<file path="src/rtl/adder_seq_ctrl.sv">
// adder_seq_ctrl: WIDTH-bit adder built from one 2-bit ripple slice reused
// over WIDTH/2 cycles, least significant slice first. Operands arrive and
// results leave over valid/ready handshakes.
module adder_seq_ctrl #(
    parameter int WIDTH = 8   // must be even and >= 2
) (
    input  logic             clk,
    input  logic             rst,
    input  logic             in_valid,
    output logic             in_ready,
    input  logic [WIDTH-1:0] a,
    input  logic [WIDTH-1:0] b,
    input  logic             cin,
    output logic             out_valid,
    input  logic             out_ready,
    output logic [WIDTH-1:0] sum,
    output logic             cout,
    output logic             busy
);

    localparam int N  = WIDTH / 2;
    localparam int KW = (N > 1) ? $clog2(N) : 1;
    localparam logic [KW-1:0] K_LAST = KW'(N - 1);

    typedef enum logic [1:0] {
        S_IDLE,
        S_RUN,
        S_DONE
    } state_t;

    state_t           state_q;
    logic [WIDTH-1:0] a_q;
    logic [WIDTH-1:0] b_q;
    logic [WIDTH-1:0] sum_q;
    logic             c_q;
    logic [KW-1:0]    k_q;
    logic             out_valid_q;
    logic             busy_q;

    // Bit offset of the active slice (2*k).
    logic [KW:0]      shamt;
    logic [WIDTH-1:0] a_sh;
    logic [WIDTH-1:0] b_sh;
    logic [2:0]       slice_d;
    logic [WIDTH-1:0] sum_d;

    // One 2-bit ripple slice: {carry, sum[1:0]} = x + y + c.
    function automatic logic [2:0] slice_add(input logic [1:0] x,
                                             input logic [1:0] y,
                                             input logic       c);
        return {1'b0, x} + {1'b0, y} + {2'b00, c};
    endfunction

    // Select the active slice of the operands and merge its result into the
    // running sum. sum_q is cleared on load, so OR-ing in the slice is enough.
    always_comb begin
        shamt   = {k_q, 1'b0};
        a_sh    = a_q >> shamt;
        b_sh    = b_q >> shamt;
        slice_d = slice_add(a_sh[1:0], b_sh[1:0], c_q);
        sum_d   = sum_q | (WIDTH'(slice_d[1:0]) << shamt);
    end

    // Operand capture on the input handshake; no reset needed for pure data.
    always_ff @(posedge clk) begin
        if (in_valid && in_ready) begin
            a_q <= a;
            b_q <= b;
        end
    end

    // Control FSM with registered outputs; carry and result are reset so that
    // sum/cout read as zero after an aborted operation.
    always_ff @(posedge clk or posedge rst) begin
        if (rst) begin
            state_q     <= S_IDLE;
            sum_q       <= '0;
            c_q         <= 1'b0;
            k_q         <= '0;
            out_valid_q <= 1'b0;
            busy_q      <= 1'b0;
        end else begin
            case (state_q)
                S_IDLE: begin
                    if (in_valid) begin
                        c_q     <= cin;
                        k_q     <= '0;
                        sum_q   <= '0;
                        busy_q  <= 1'b1;
                        state_q <= S_RUN;
                    end
                end
                S_RUN: begin
                    sum_q <= sum_d;
                    c_q   <= slice_d[2];
                    if (k_q == K_LAST) begin
                        out_valid_q <= 1'b1;
                        state_q     <= S_DONE;
                    end else begin
                        k_q <= k_q + 1'b1;
                    end
                end
                S_DONE: begin
                    // Result and carry hold until the consumer takes them.
                    if (out_ready) begin
                        out_valid_q <= 1'b0;
                        busy_q      <= 1'b0;
                        state_q     <= S_IDLE;
                    end
                end
                default: begin
                    state_q <= S_IDLE;
                end
            endcase
        end
    end

    // in_ready is a pure decode of state and reset, independent of in_valid.
    assign in_ready  = (state_q == S_IDLE) && !rst;
    assign out_valid = out_valid_q;
    assign busy      = busy_q;
    assign sum       = sum_q;
    assign cout      = c_q;

endmodule

</file>
<file path="config.mk">
export PLATFORM = ihp-sg13g2
export DESIGN_NAME = adder_seq_ctrl
export DESIGN_NICKNAME = d
export VERILOG_FILES = /design/src/rtl/adder_seq_ctrl.sv
export SDC_FILE = /design/constraint.sdc
export NUM_CORES = 1
export LEC_CHECK = 0
export BUFFER_PORTS_ARGS = -buffer_cell sg13g2_buf_4
export CAP_MARGIN = 20
export CORE_MARGIN = 20
export CORE_UTILIZATION = 55
export DETAILED_ROUTE_END_ITERATION = 10
export PLACE_DENSITY = 0.85
export SKIP_LAST_GASP = 1
export SLEW_MARGIN = 15
export SYNTH_ARGS = -nofsm -noshare
export SYNTH_HDL_FRONTEND = slang
export SYNTH_SLANG_ARGS = --single-unit
export TNS_END_PERCENT = 100
</file>
<file path="constraint.sdc">
create_clock -name clk -period 3.2 [get_ports clk]
set_clock_uncertainty 0.05 [all_clocks]
set_input_delay 0.64 -clock clk [delete_from_list [all_inputs] [get_ports clk]]
set_output_delay 0.64 -clock clk [all_outputs]
set_load 0.03 [all_outputs]
</file>
==> results.tsv, run 1 <==
stage	metric	value	unit
sta	setup_tns	0	ns
yosys	postSynthCellCount	129	
floorplan	rows	17	
yosys	synth_warnings	1	
sta	worstMarginPinSlew	0.2730	ns
sta	fin_ws	1.576	ns
critical_path	critical_path_required	2.51	ns
sta	fanout_violations	0	
run_status	run_status	complete, no violations	
global_routing	grt_use_total	5.590	%
power_and_ir_drop	max-vdd-ir-drop	4.626	mV
clocking	cts_tree	done	
finish	nNetsFinal	210	
critical_path	endpoint_kind	output port	
power_and_ir_drop	powerDensity	499.8	mW/mm^2
detailed_routing	post_drt_wl_per_cell	24.02	um
floorplan	die_y	110.4	um
critical_path	path_max_fanout	3	
clocking	clock_latency	0.22	ns
critical_path	crit_path_cell_trace	buf_4, nor3_1, buf_4	
clocking	cts.reportedPaths.clkPinSlew	0.04	ns
sta	slew_viol_final	0	
sta	hold_ws	0.2407	ns
global_routing	grt_first_pass_wirelength	7236	um
detailed_routing	first_pass_iters	4	
sta	fmax	615.8	MHz
job	maxCapViolCount	0	
critical_path	slowest_stage	buf_4	
detailed_routing	route.vias.total	1110	
sta	grt_setup_unrepaired	no	
critical_path	worstPathArrival	0.93	ns
placement	place_ws	1.423	ns
critical_path	worstSetupPathType	input pin to output port	
sta	timing.slew.headroom	89.11	%
global_routing	gr-total-overflow	0	
detailed_routing	ant_nets	0	
yosys	synth-seq-cells	31	
power_and_ir_drop	p_leak	96.00	nW
floorplan	io-pin-count	33	
yosys	synth.distinct_cells	26	
placement	port_buffers	32	
clocking	cts_setup_buffers	0	
sta	period_share	50.75	%
sta	setup-violations-final	0	
finish	drive_gt1_share	22.87	%
clocking	hold_buffers	0	
finish	antenna_cells	0	
detailed_routing	finalWirelength	4516	um
floorplan	nWellTaps	0	
clocking	cts_root_buf	buf_4	
clocking	cts_buffer_depth	2	
yosys	syn_area_per_cell	21.11	um^2
critical_path	cpMostUsedCell	buf_4	
finish	fillers	183	
clocking	cts_resized	0	
floorplan	start_util	60.48	%
sta	min_period	1.624	ns
global_routing	antenna_found_initial	0	
sta	hold_violations	0	
clocking	numCtsBuffers	9	
hold_path	hold_path.class	flop to flop	
floorplan	core-area	0.004503	mm^2
finish	syn2layout_area_growth	24.25	%
placement	gp_congestion	0.5285	
yosys	yosysSeqAreaShare	55.76	%
floorplan	die_area	0.01218	mm^2
critical_path	critPathLaunchType	input pin	
critical_path	cp_slowest_stage_delay	0.14	ns
clocking	cts.sinks	31	
yosys	synth_area	0.002723	mm^2
global_routing	grt_pass1_vias	1181	
global_routing	grt_max_degree	9	
placement	dpl.hpwl	3589	um
detailed_routing	vias_per_cell	5.904	
detailed_routing	drtIter0Drc	47	
detailed_routing	drcViolationCount	0	
floorplan	die_w	110.4	um
clocking	htree_levels	3	
==> final timing paths <==
| path | startpoint | to | slack, ns | depth (start not counted) |
|---|---|---|---|---|
| max reg2reg | k_q[0]$_DFFE_PP0P_ | sum[4]$_DFFE_PP0P_ | 1.76 | 5 |
| min reg2reg | sum[2]$_DFFE_PP0P_ | sum[2]$_DFFE_PP0P_ | 0.24 | 2 |
| min | sum[2]$_DFFE_PP0P_ | sum[2]$_DFFE_PP0P_ | 0.24 | 2 |
| max in group asynchronous | rst | state_q[0]$_DFFE_PP0P_ | 2.06 | 3 |
| max | rst | in_ready | 1.58 | 3 |
| min in group asynchronous | rst | k_q[1]$_DFFE_PP0P_ | 0.76 | 2 |
==> synthesized netlist by cell type <==
| master | instances | area share [%] |
|---|---|---|
| mux2_1 | 17 | 11 |
| nand4_1 | 8 | 3.2 |
| xor2_1 | 2 | 1.1 |
| nor2_2 | 1 | 0.40 |
| and3_1 | 1 | 0.47 |
| a22oi_1 | 1 | 0.40 |
| nand2_1 | 11 | 2.9 |
| tiehi | 1 | 0.27 |
| nor3_1 | 3 | 1.0 |
| or2_2 | 1 | 0.40 |
| buf_4 | 1 | 0.53 |
| nand2b_1 | 1 | 0.33 |
| buf_16 | 1 | 1.7 |
| nand3_1 | 7 | 2.3 |
| or2_1 | 2 | 0.67 |
| dfrbpq_1 | 31 | 56 |
| mux4_1 | 4 | 5.6 |
| xnor2_1 | 2 | 1.1 |
| buf_8 | 1 | 0.87 |
| buf_2 | 1 | 0.33 |
| nor2_1 | 3 | 0.80 |
| a21o_1 | 2 | 0.93 |
| o21ai_1 | 11 | 3.7 |
| a21oi_1 | 3 | 1.0 |
| inv_1 | 10 | 2.0 |
| nor2b_1 | 3 | 1.0 |
==> state kept, by name, summed over array words and instances, names as in the netlist <==
| signal | count |
|---|---|
| a_q | 8 |
| b_q | 8 |
| sum | 8 |
| k_q | 2 |
| state_q | 2 |
| busy | 1 |
| cout | 1 |
| out_valid | 1 |
==> final cells by class <==
type	count	area, um^2	share of cell area, %
flip-flops and latches	31	1519	44.88
multi-input cells	83	1051	31.05
repair buffers	38	508.0	15.01
clock buffers	9	130.6	3.861
tie cells	16	116.1	3.432
inverters	10	54.43	1.609
clock inverters	1	5.443	0.1609
==> critical path: cells and delay by family <==
kind	cells	cell delay [ns]
AND/OR/NAND/NOR	1	0.09
buffers and inverters	2	0.20
==> stage by stage <==
stage               utilization [%]  total power [mW]  instances  area (um^2)
global route                  75.14             1.785        188         3384
global placement              72.12             1.481        178         3248
CTS                           75.14             1.698        188         3384
finish                        75.14             1.691        188         3384
floorplan                         -             1.349        144         2832
detailed placement            72.12             1.504        178         3248
==> layer usage <==
metal | vias to the layer above | track usage [%] | wire, um
Metal4 | 0 | 0 | 43
Metal1 | 585 | - | -
Metal3 | 10 | 8.826 | 2025
Metal2 | 515 | 14.22 | 2447
Metal5 | - | 0 | 0
==> layout by cell type, fill, tap and decap left out, drive strengths merged, types with 4 or more instances in the layout <==
| master | count |
|---|---|
| nor2 | 4 |
| inv | 11 |
| buf | 47 |
| mux2 | 17 |
| nand3 | 7 |
| nand4 | 8 |
| o21ai | 11 |
| mux4 | 4 |
| nand2 | 11 |
| dfrbpq | 31 |
| tiehi | 16 |
==> power breakdown <==
part           switching (mW)  internal [mW]
Clock                  0.0875          0.103
Combinational           0.333          0.306
Sequential             0.0814          0.781
==> cells by family (layout without fill, tap and decap cells) <==
family	count (synthesis)	in the layout	synth area share (%)
simple gates	41	41	13.52
flops	31	31	55.76
mux	21	21	16.92
compound gates	17	17	5.995
buf+inv	14	58	5.396
xor+xnor	4	4	2.132
other cells	1	16	0.2665
Power figures use the tool's default switching activity.
==> inputs of run 2 (changes only) <==
- ABC_AREA: default -> 1
- PLACE_DENSITY: 0.85 -> 0.84
- clock period: 3.2 -> 1.5 ns (I/O delays scaled with it)
==> results.tsv, run 2 <==
stage	metric	value	unit	change
run_status	run_status	complete, no violations		
yosys	syn_area_per_cell	16.05	um^2	-24%
detailed_routing	first_pass_iters	4		unchanged
yosys	synth_area	0.002872	mm^2	+5.5%
power_and_ir_drop	max-vdd-ir-drop	6.951	mV	+50%
job	maxCapViolCount	0		unchanged
detailed_routing	route.vias.total	1312		+18%
detailed_routing	drcViolationCount	0		unchanged
sta	timing.slew.headroom	90.92	%	+1.8 points
critical_path	r2r-start	k_q[1]$_DFFE_PP0P_		
critical_path	critPathLaunchType	flop		
sta	setup-violations-final	0		unchanged
clocking	cts_tree	done		
floorplan	die_area	0.01260	mm^2	+3.5%
sta	fmax	736.1	MHz	
power_and_ir_drop	p_switching	1.176	mW	+130%
yosys	synth-seq-cells	31		unchanged
finish	antenna_cells	0		unchanged
yosys	synth_ff_type	dfrbpq_1		
yosys	synth_common_cells	nand2_1 (33), dfrbpq_1 (31), inv_1 (20), nor2_1 (15)		
global_routing	grt_first_pass_wirelength	8906	um	+23%
yosys	yosysSeqAreaShare	52.87	%	-2.9 points
critical_path	reg2reg_setup_slack	0.14	ns	-1.62 ns
clocking	cts_setup_buffers	0		unchanged
global_routing	gr-total-overflow	0		unchanged
yosys	synth.distinct_cells	20		-23%
floorplan	die_w	112.3	um	+1.7%
sta	slew_viol_final	0		unchanged
floorplan	die_y	112.3	um	+1.7%
finish	layout_common_cells	buf_4 (41), nand2_1 (33), dfrbpq_1 (30)		
yosys	postSynthCellCount	179		+39%
sta	worstMarginPinSlew	0.2276	ns	-0.04535 ns
clocking	clock_latency	0.21	ns	about the same
finish	drive_gt1_share	23.95	%	+1.1 points
clocking	cts.reportedPaths.clkPinSlew	0.04	ns	about the same
critical_path	critPathCapture	sum[5]$_DFFE_PP0P_		
sta	fanout_violations	0		unchanged
detailed_routing	drtIter0Drc	74		+57%
yosys	synth_area_leaders	dfrbpq_1 (53%), nand2_1 (8.3%), mux2_1 (7.6%)		
floorplan	nWellTaps	0		unchanged
critical_path	endpoint_kind	flop		
detailed_routing	finalWirelength	5448	um	+21%
yosys	yosysMostFrequentCell	nand2_1		
critical_path	worstSetupPathType	flop to flop		
floorplan	start_util	58.63	%	-1.8 points
finish	seqCellArea	0.001520	mm^2	+0.12%
finish	multi_input_area	0.001143	mm^2	+8.8%
detailed_routing	vias_per_cell	5.513		-6.6%
yosys	synth_warnings	1		unchanged
power_and_ir_drop	pwr-share-comb	39.0	%	+1.3 points
finish	fin_cells	238		+27%
global_routing	grt_max_degree	9		unchanged
detailed_routing	ant_nets	0		unchanged
floorplan	rows	18		+1
critical_path	startpoint	k_q[1]$_DFFE_PP0P_		
clocking	cts_buffer_depth	2		unchanged
critical_path	critical_path_required	1.54	ns	-0.97 ns
clocking	cts.sinks	31		unchanged
global_routing	antenna_found_initial	0		unchanged
power_and_ir_drop	p_leak	107.7	nW	+12%
hold_path	hold_path.class	input pin to flop		
critical_path	reg2regPathDepth	11		+6
critical_path	worstPathArrival	1.40	ns	+0.47 ns
yosys	synth_top_area_cell	dfrbpq_1		
power_and_ir_drop	internal_power	2.459	mW	+110%
finish	fillers	222		+21%
yosys	yosysTopAreaCellShare	52.87	%	-2.9 points
finish	mostFrequentLayoutCell	buf_4		
detailed_routing	post_drt_wl_per_cell	22.89	um	-4.7%
clocking	hold_buffers	0		unchanged
sta	period_share	90.57	%	
clocking	htree_levels	3		unchanged
floorplan	io-pin-count	33		unchanged
clocking	cts_root_buf	buf_4		
placement	port_buffers	32		unchanged
clocking	cts_resized	0		unchanged
finish	syn2layout_area_growth	24.57	%	
sta	hold_violations	0		unchanged
placement	dpl.hpwl	4406	um	+23%
power_and_ir_drop	powerDensity	1016	mW/mm^2	+100%
placement	dp.cells	228		+28%
placement	gp_congestion	0.5078		-3.9%
critical_path	reg2reg_to	sum[5]$_DFFE_PP0P_		
finish	nNetsFinal	260		+24%
floorplan	core-area	0.004899	mm^2	+8.8%
power_and_ir_drop	p_seq_share	49.9	%	-1.1 points
sta	min_period	1.359	ns	
global_routing	grt_use_total	6.753	%	+1.2 points
sta	grt_setup_unrepaired	no		
power_and_ir_drop	switching_share	32.35	%	+2.7 points
clocking	numCtsBuffers	9		unchanged
power_and_ir_drop	pwr-share-clk	11.1	%	-0.2 points
global_routing	grt_pass1_vias	1379		+17%
critical_path	path_max_fanout	8		+5
sta	setup_tns	0	ns	unchanged
## run 2: changes by cell type after synthesis, sizes merged, moves of 3 or more
cell   before  now
nand2      11   39
a21oi       3    8
nand3       7   12
or2         3    0
mux4        4    0
nor2b       3    6
mux2       17   12
nand4       8    4
inv        10   21
nor2        4   20
## run 2: kinds of logic after synthesis
kind of cell	after synthesis	share of synthesized area (%)
compound gates	19	6.001
xor+xnor	1	0.5054
buf+inv	27	7.075
flops	31	52.87
mux	12	7.581
other cells	1	0.2527
simple gates	88	25.71
## run 2: how the worst min path moves through the flow
| stage | start | endpoint | slack, ns | cells after the start |
|---|---|---|---|---|
| 2_1_floorplan | b_q[3]$_DFFE_PP_ | b_q[3]$_DFFE_PP_ | 0.22 | 2 |
| 3_3_place_gp | sum[3]$_DFFE_PP0P_ | sum[3]$_DFFE_PP0P_ | 0.23 | 2 |
| 3_5_place_dp | sum[6]$_DFFE_PP0P_ | sum[6]$_DFFE_PP0P_ | 0.24 | 2 |
| 4_1_cts | b[3] | b_q[3]$_DFFE_PP_ | 0.20 | 3 |
| 5_1_grt | a[2] | a_q[2]$_DFFE_PP_ | 0.19 | 2 |
| 6_report | b[3] | b_q[3]$_DFFE_PP_ | 0.21 | 3 |
## run 2: through the flow
| step | power, mW | util [%] | instance area, um^2 | setup slack, ns | hold slack, ns |
|---|---|---|---|---|---|
| 6_report | 3.635 | 73.04 | 3578 | 0.1414 | 0.2119 |
| 3_5_place_dp | 3.226 | 70.22 | 3440 | 0.1078 | 0.2368 |
| 2_1_floorplan | 2.829 | - | 2981 | 0.2083 | 0.2188 |
| 4_1_cts | 3.642 | 73.00 | 3576 | 0.09486 | 0.2025 |
| 3_3_place_gp | 3.146 | 70.22 | 3440 | 0.2251 | 0.2345 |
| 5_1_grt | 3.853 | 73.04 | 3578 | 0.02364 | 0.1942 |
## run 2: cell type report
type                            instances  share of cell area, %
Inverter                               21                  3.347
Multi-Input combinational cell        120                  31.95
Sequential cell                        31                  42.49
Clock inverter                          1                 0.1521
Tie cell                               16                  3.245
Timing Repair Buffer                   40                  15.16
Clock buffer                            9                  3.651
## run 2: critical path, cell delays in order (launching register included)
cell and delay [ns]:
dfrbpq_1 0.26, buf_1 0.19, nand2_1 0.11, nor2b_1 0.11, nor2_2 0.06, nand2_2 0.04
nand2_2 0.07, inv_1 0.04, a21oi_1 0.03, nand2_1 0.08, nand4_1 0.13, nand2_1 0.07
## run 2: layer usage
| layer | GRT usage (%) | up-vias | wire [um] |
|---|---|---|---|
| Metal5 | 0 | - | 0 |
| Metal4 | 0 | 0 | 154 |
| Metal2 | 19.49 | 575 | 3071 |
| Metal3 | 8.973 | 31 | 2223 |
| Metal1 | - | 706 | - |
## run 2: power groups by stage
stage	Clock (mW)	Sequential [mW]	Combinational (mW)
2_1_floorplan	0	1.85	0.982
4_1_cts	0.416	1.81	1.41
6_report	0.404	1.81	1.42
5_1_grt	0.448	1.84	1.56
3_5_place_dp	0	1.82	1.41
3_3_place_gp	0	1.80	1.34
==> inputs of run 3 (changes only) <==
- CORE_UTILIZATION: 55 -> 59
- PLACE_DENSITY: 0.84 -> 0.89
- clock period: 1.5 -> 1.7 ns (I/O delays scaled with it)
==> results.tsv, run 3 (same netlist as run 2, synthesis figures left out) <==
stage	metric	value	unit	change
run_status	run_status	complete, no violations		
power_and_ir_drop	p_switching	1.062	mW	-9.7%
floorplan	core-area	0.004473	mm^2	-8.7%
finish	drive_gt1_share	22.18	%	-1.8 points
sta	grt_setup_unrepaired	no		
critical_path	critical_path_required	1.73	ns	+0.19 ns
critical_path	cp_slowest_stage_delay	0.21	ns	-0.05 ns
power_and_ir_drop	pwr-share-clk	11.2	%	about the same
detailed_routing	ant_nets	0		unchanged
finish	syn2layout_area_growth	24.07	%	
sta	fin_ws	0.3361	ns	+0.1947 ns
clocking	cts_tree	done		
detailed_routing	finalWirelength	5590	um	+2.6%
floorplan	die_w	109.8	um	-2.2%
critical_path	slowest_stage	dfrbpq_1		
power_and_ir_drop	pwr-share-comb	39.7	%	+0.7 points
critical_path	worstPathArrival	1.40	ns	about the same
floorplan	die_y	109.8	um	-2.2%
placement	place_ws	0.3739	ns	+0.2661 ns
clocking	cts.sinks	31		unchanged
detailed_routing	drcViolationCount	0		unchanged
power_and_ir_drop	powerDensity	901.7	mW/mm^2	-11%
global_routing	grt_pass1_vias	1378		-0.073%
clocking	hold_buffers	0		unchanged
clocking	cts_buffer_depth	2		unchanged
power_and_ir_drop	max-vdd-ir-drop	10.45	mV	+50%
clocking	cts_root_buf	buf_4		
sta	setup_tns	0	ns	unchanged
finish	mostFrequentLayoutCell	buf_4		
placement	dpl.hpwl	4338	um	-1.6%
power_and_ir_drop	p_leak	81.38	nW	-24%
finish	fin_cells	239		+0.42%
finish	layout_common_cells	buf_4 (41), nand2_1 (33), dfrbpq_1 (31)		
global_routing	antenna_found_initial	0		unchanged
global_routing	grt_use_total	6.880	%	+0.13 points
finish	nNetsFinal	261		+0.38%
detailed_routing	first_pass_iters	4		unchanged
placement	gp_congestion	0.4916		-3.2%
global_routing	grt_max_degree	9		unchanged
finish	multi_input_area	0.001143	mm^2	unchanged
critical_path	endpoint_kind	flop		
clocking	cts_setup_buffers	0		unchanged
clocking	cts_resized	0		unchanged
floorplan	rows	17		-1
power_and_ir_drop	internal_power	2.152	mW	-13%
detailed_routing	drtIter0Drc	75		+1.4%
hold_path	hold_path.class	flop to flop		
floorplan	io-pin-count	33		unchanged
critical_path	cpMostUsedCell	nand2_1		
sta	fanout_violations	0		unchanged
job	maxCapViolCount	0		unchanged
floorplan	die_area	0.01205	mm^2	-4.4%
sta	worstMarginPinSlew	0.2383	ns	+0.01067 ns
sta	period_share	80.23	%	-10 points
placement	port_buffers	32		unchanged
critical_path	worstSetupPathType	flop to flop		
power_and_ir_drop	power.total	3.213	mW	-12%
power_and_ir_drop	switching_share	33.04	%	+0.69 points
finish	fillers	194		-13%
sta	setup-violations-final	0		unchanged
clocking	clock_latency	0.22	ns	about the same
clocking	numCtsBuffers	9		unchanged
placement	dp.cells	229		+0.44%
clocking	cts.reportedPaths.clkPinSlew	0.04	ns	about the same
detailed_routing	vias_per_cell	5.644		+2.4%
finish	seqCellArea	0.001519	mm^2	-0.12%
floorplan	nWellTaps	0		unchanged
global_routing	grt_first_pass_wirelength	8870	um	-0.40%
sta	timing.slew.headroom	90.50	%	-0.43 points
finish	antenna_cells	0		unchanged
floorplan	start_util	64.22	%	+5.6 points
critical_path	path_max_fanout	8		unchanged
detailed_routing	route.vias.total	1349		+2.8%
detailed_routing	post_drt_wl_per_cell	23.39	um	+2.2%
sta	hold_violations	0		unchanged
critical_path	crit_path_cell_trace	buf_1, nand2_2, inv_1, nand2_1, nand2_1, nor2b_1, nand2_1, nand2_1, inv_1, nand2_2, nand2_1, nand2_1, o21ai_1		
clocking	htree_levels	3		unchanged
critical_path	critPathLaunchType	flop		
global_routing	gr-total-overflow	0		unchanged
power_and_ir_drop	p_seq_share	49.1	%	-0.8 points
sta	fmax	733.2	MHz	-0.39%
sta	hold_ws	0.2451	ns	+0.03318 ns
sta	slew_viol_final	0		unchanged
sta	min_period	1.364	ns	+0.005347 ns
[run 3: cell types whose count changed in the layout (fill, tap and decap cells not counted)]
cell	before	now
buf_1	5	9
buf_2	2	0
buf_8	1	0
dfrbpq_1	30	31
dfrbpq_2	1	0
[run 3: worst max-delay path, delay by kind of cell (launching register included)]
kind	cells	cell delay, ns
DFF	1	0.21
and+or+nand+nor	9	0.60
AOI/OAI and AO/OA	1	0.04
buffers and inverters	3	0.33
[run 3: worst paths after layout]
path                                     from                  to  slack [ns]  cells past startpoint
min                        sum[6]$_DFFE_PP0P_  sum[6]$_DFFE_PP0P_        0.25                      2
max reg2reg                k_q[0]$_DFFE_PP0P_    cout$_DFFE_PP0P_        0.34                     13
max                        k_q[0]$_DFFE_PP0P_    cout$_DFFE_PP0P_        0.34                     13
max in group asynchronous                 rst  sum[4]$_DFFE_PP0P_        0.87                      3
min reg2reg                sum[6]$_DFFE_PP0P_  sum[6]$_DFFE_PP0P_        0.25                      2
min in group asynchronous                 rst    busy$_DFFE_PP0P_        0.45                      2
[run 3: power groups by stage]
| stage | Clock [mW] | Combinational, mW | Sequential [mW] |
|---|---|---|---|
| 2_1_floorplan | 0 | 0.866 | 1.63 |
| 3_3_place_gp | 0 | 1.18 | 1.57 |
| 3_5_place_dp | 0 | 1.24 | 1.59 |
| 4_1_cts | 0.368 | 1.27 | 1.58 |
| 5_1_grt | 0.397 | 1.41 | 1.60 |
| 6_report | 0.361 | 1.28 | 1.58 |
[run 3: through the flow]
step / utilization [%] / area, um^2
2_1_floorplan: - / 2981
3_5_place_dp: 76.63 / 3427
5_1_grt: 79.68 / 3563
6_report: 79.68 / 3563
3_3_place_gp: 76.63 / 3427
4_1_cts: 79.68 / 3563
[run 3: layout make-up]
type	count	area share [%]
Timing Repair Buffer	41	14.87
Sequential cell	31	42.62
Inverter	21	3.360
Clock buffer	9	3.666
Clock inverter	1	0.1527
Multi-Input combinational cell	120	32.08
Tie cell	16	3.259
[run 3: per-layer routing]
| metal | up-vias | wire length, um | GRT usage [%] |
|---|---|---|---|
| Metal5 | - | 0 | 0 |
| Metal4 | 0 | 267 | 0.3949 |
| Metal2 | 595 | 3187 | 19.23 |
| Metal1 | 703 | - | - |
| Metal3 | 51 | 2135 | 9.276 |
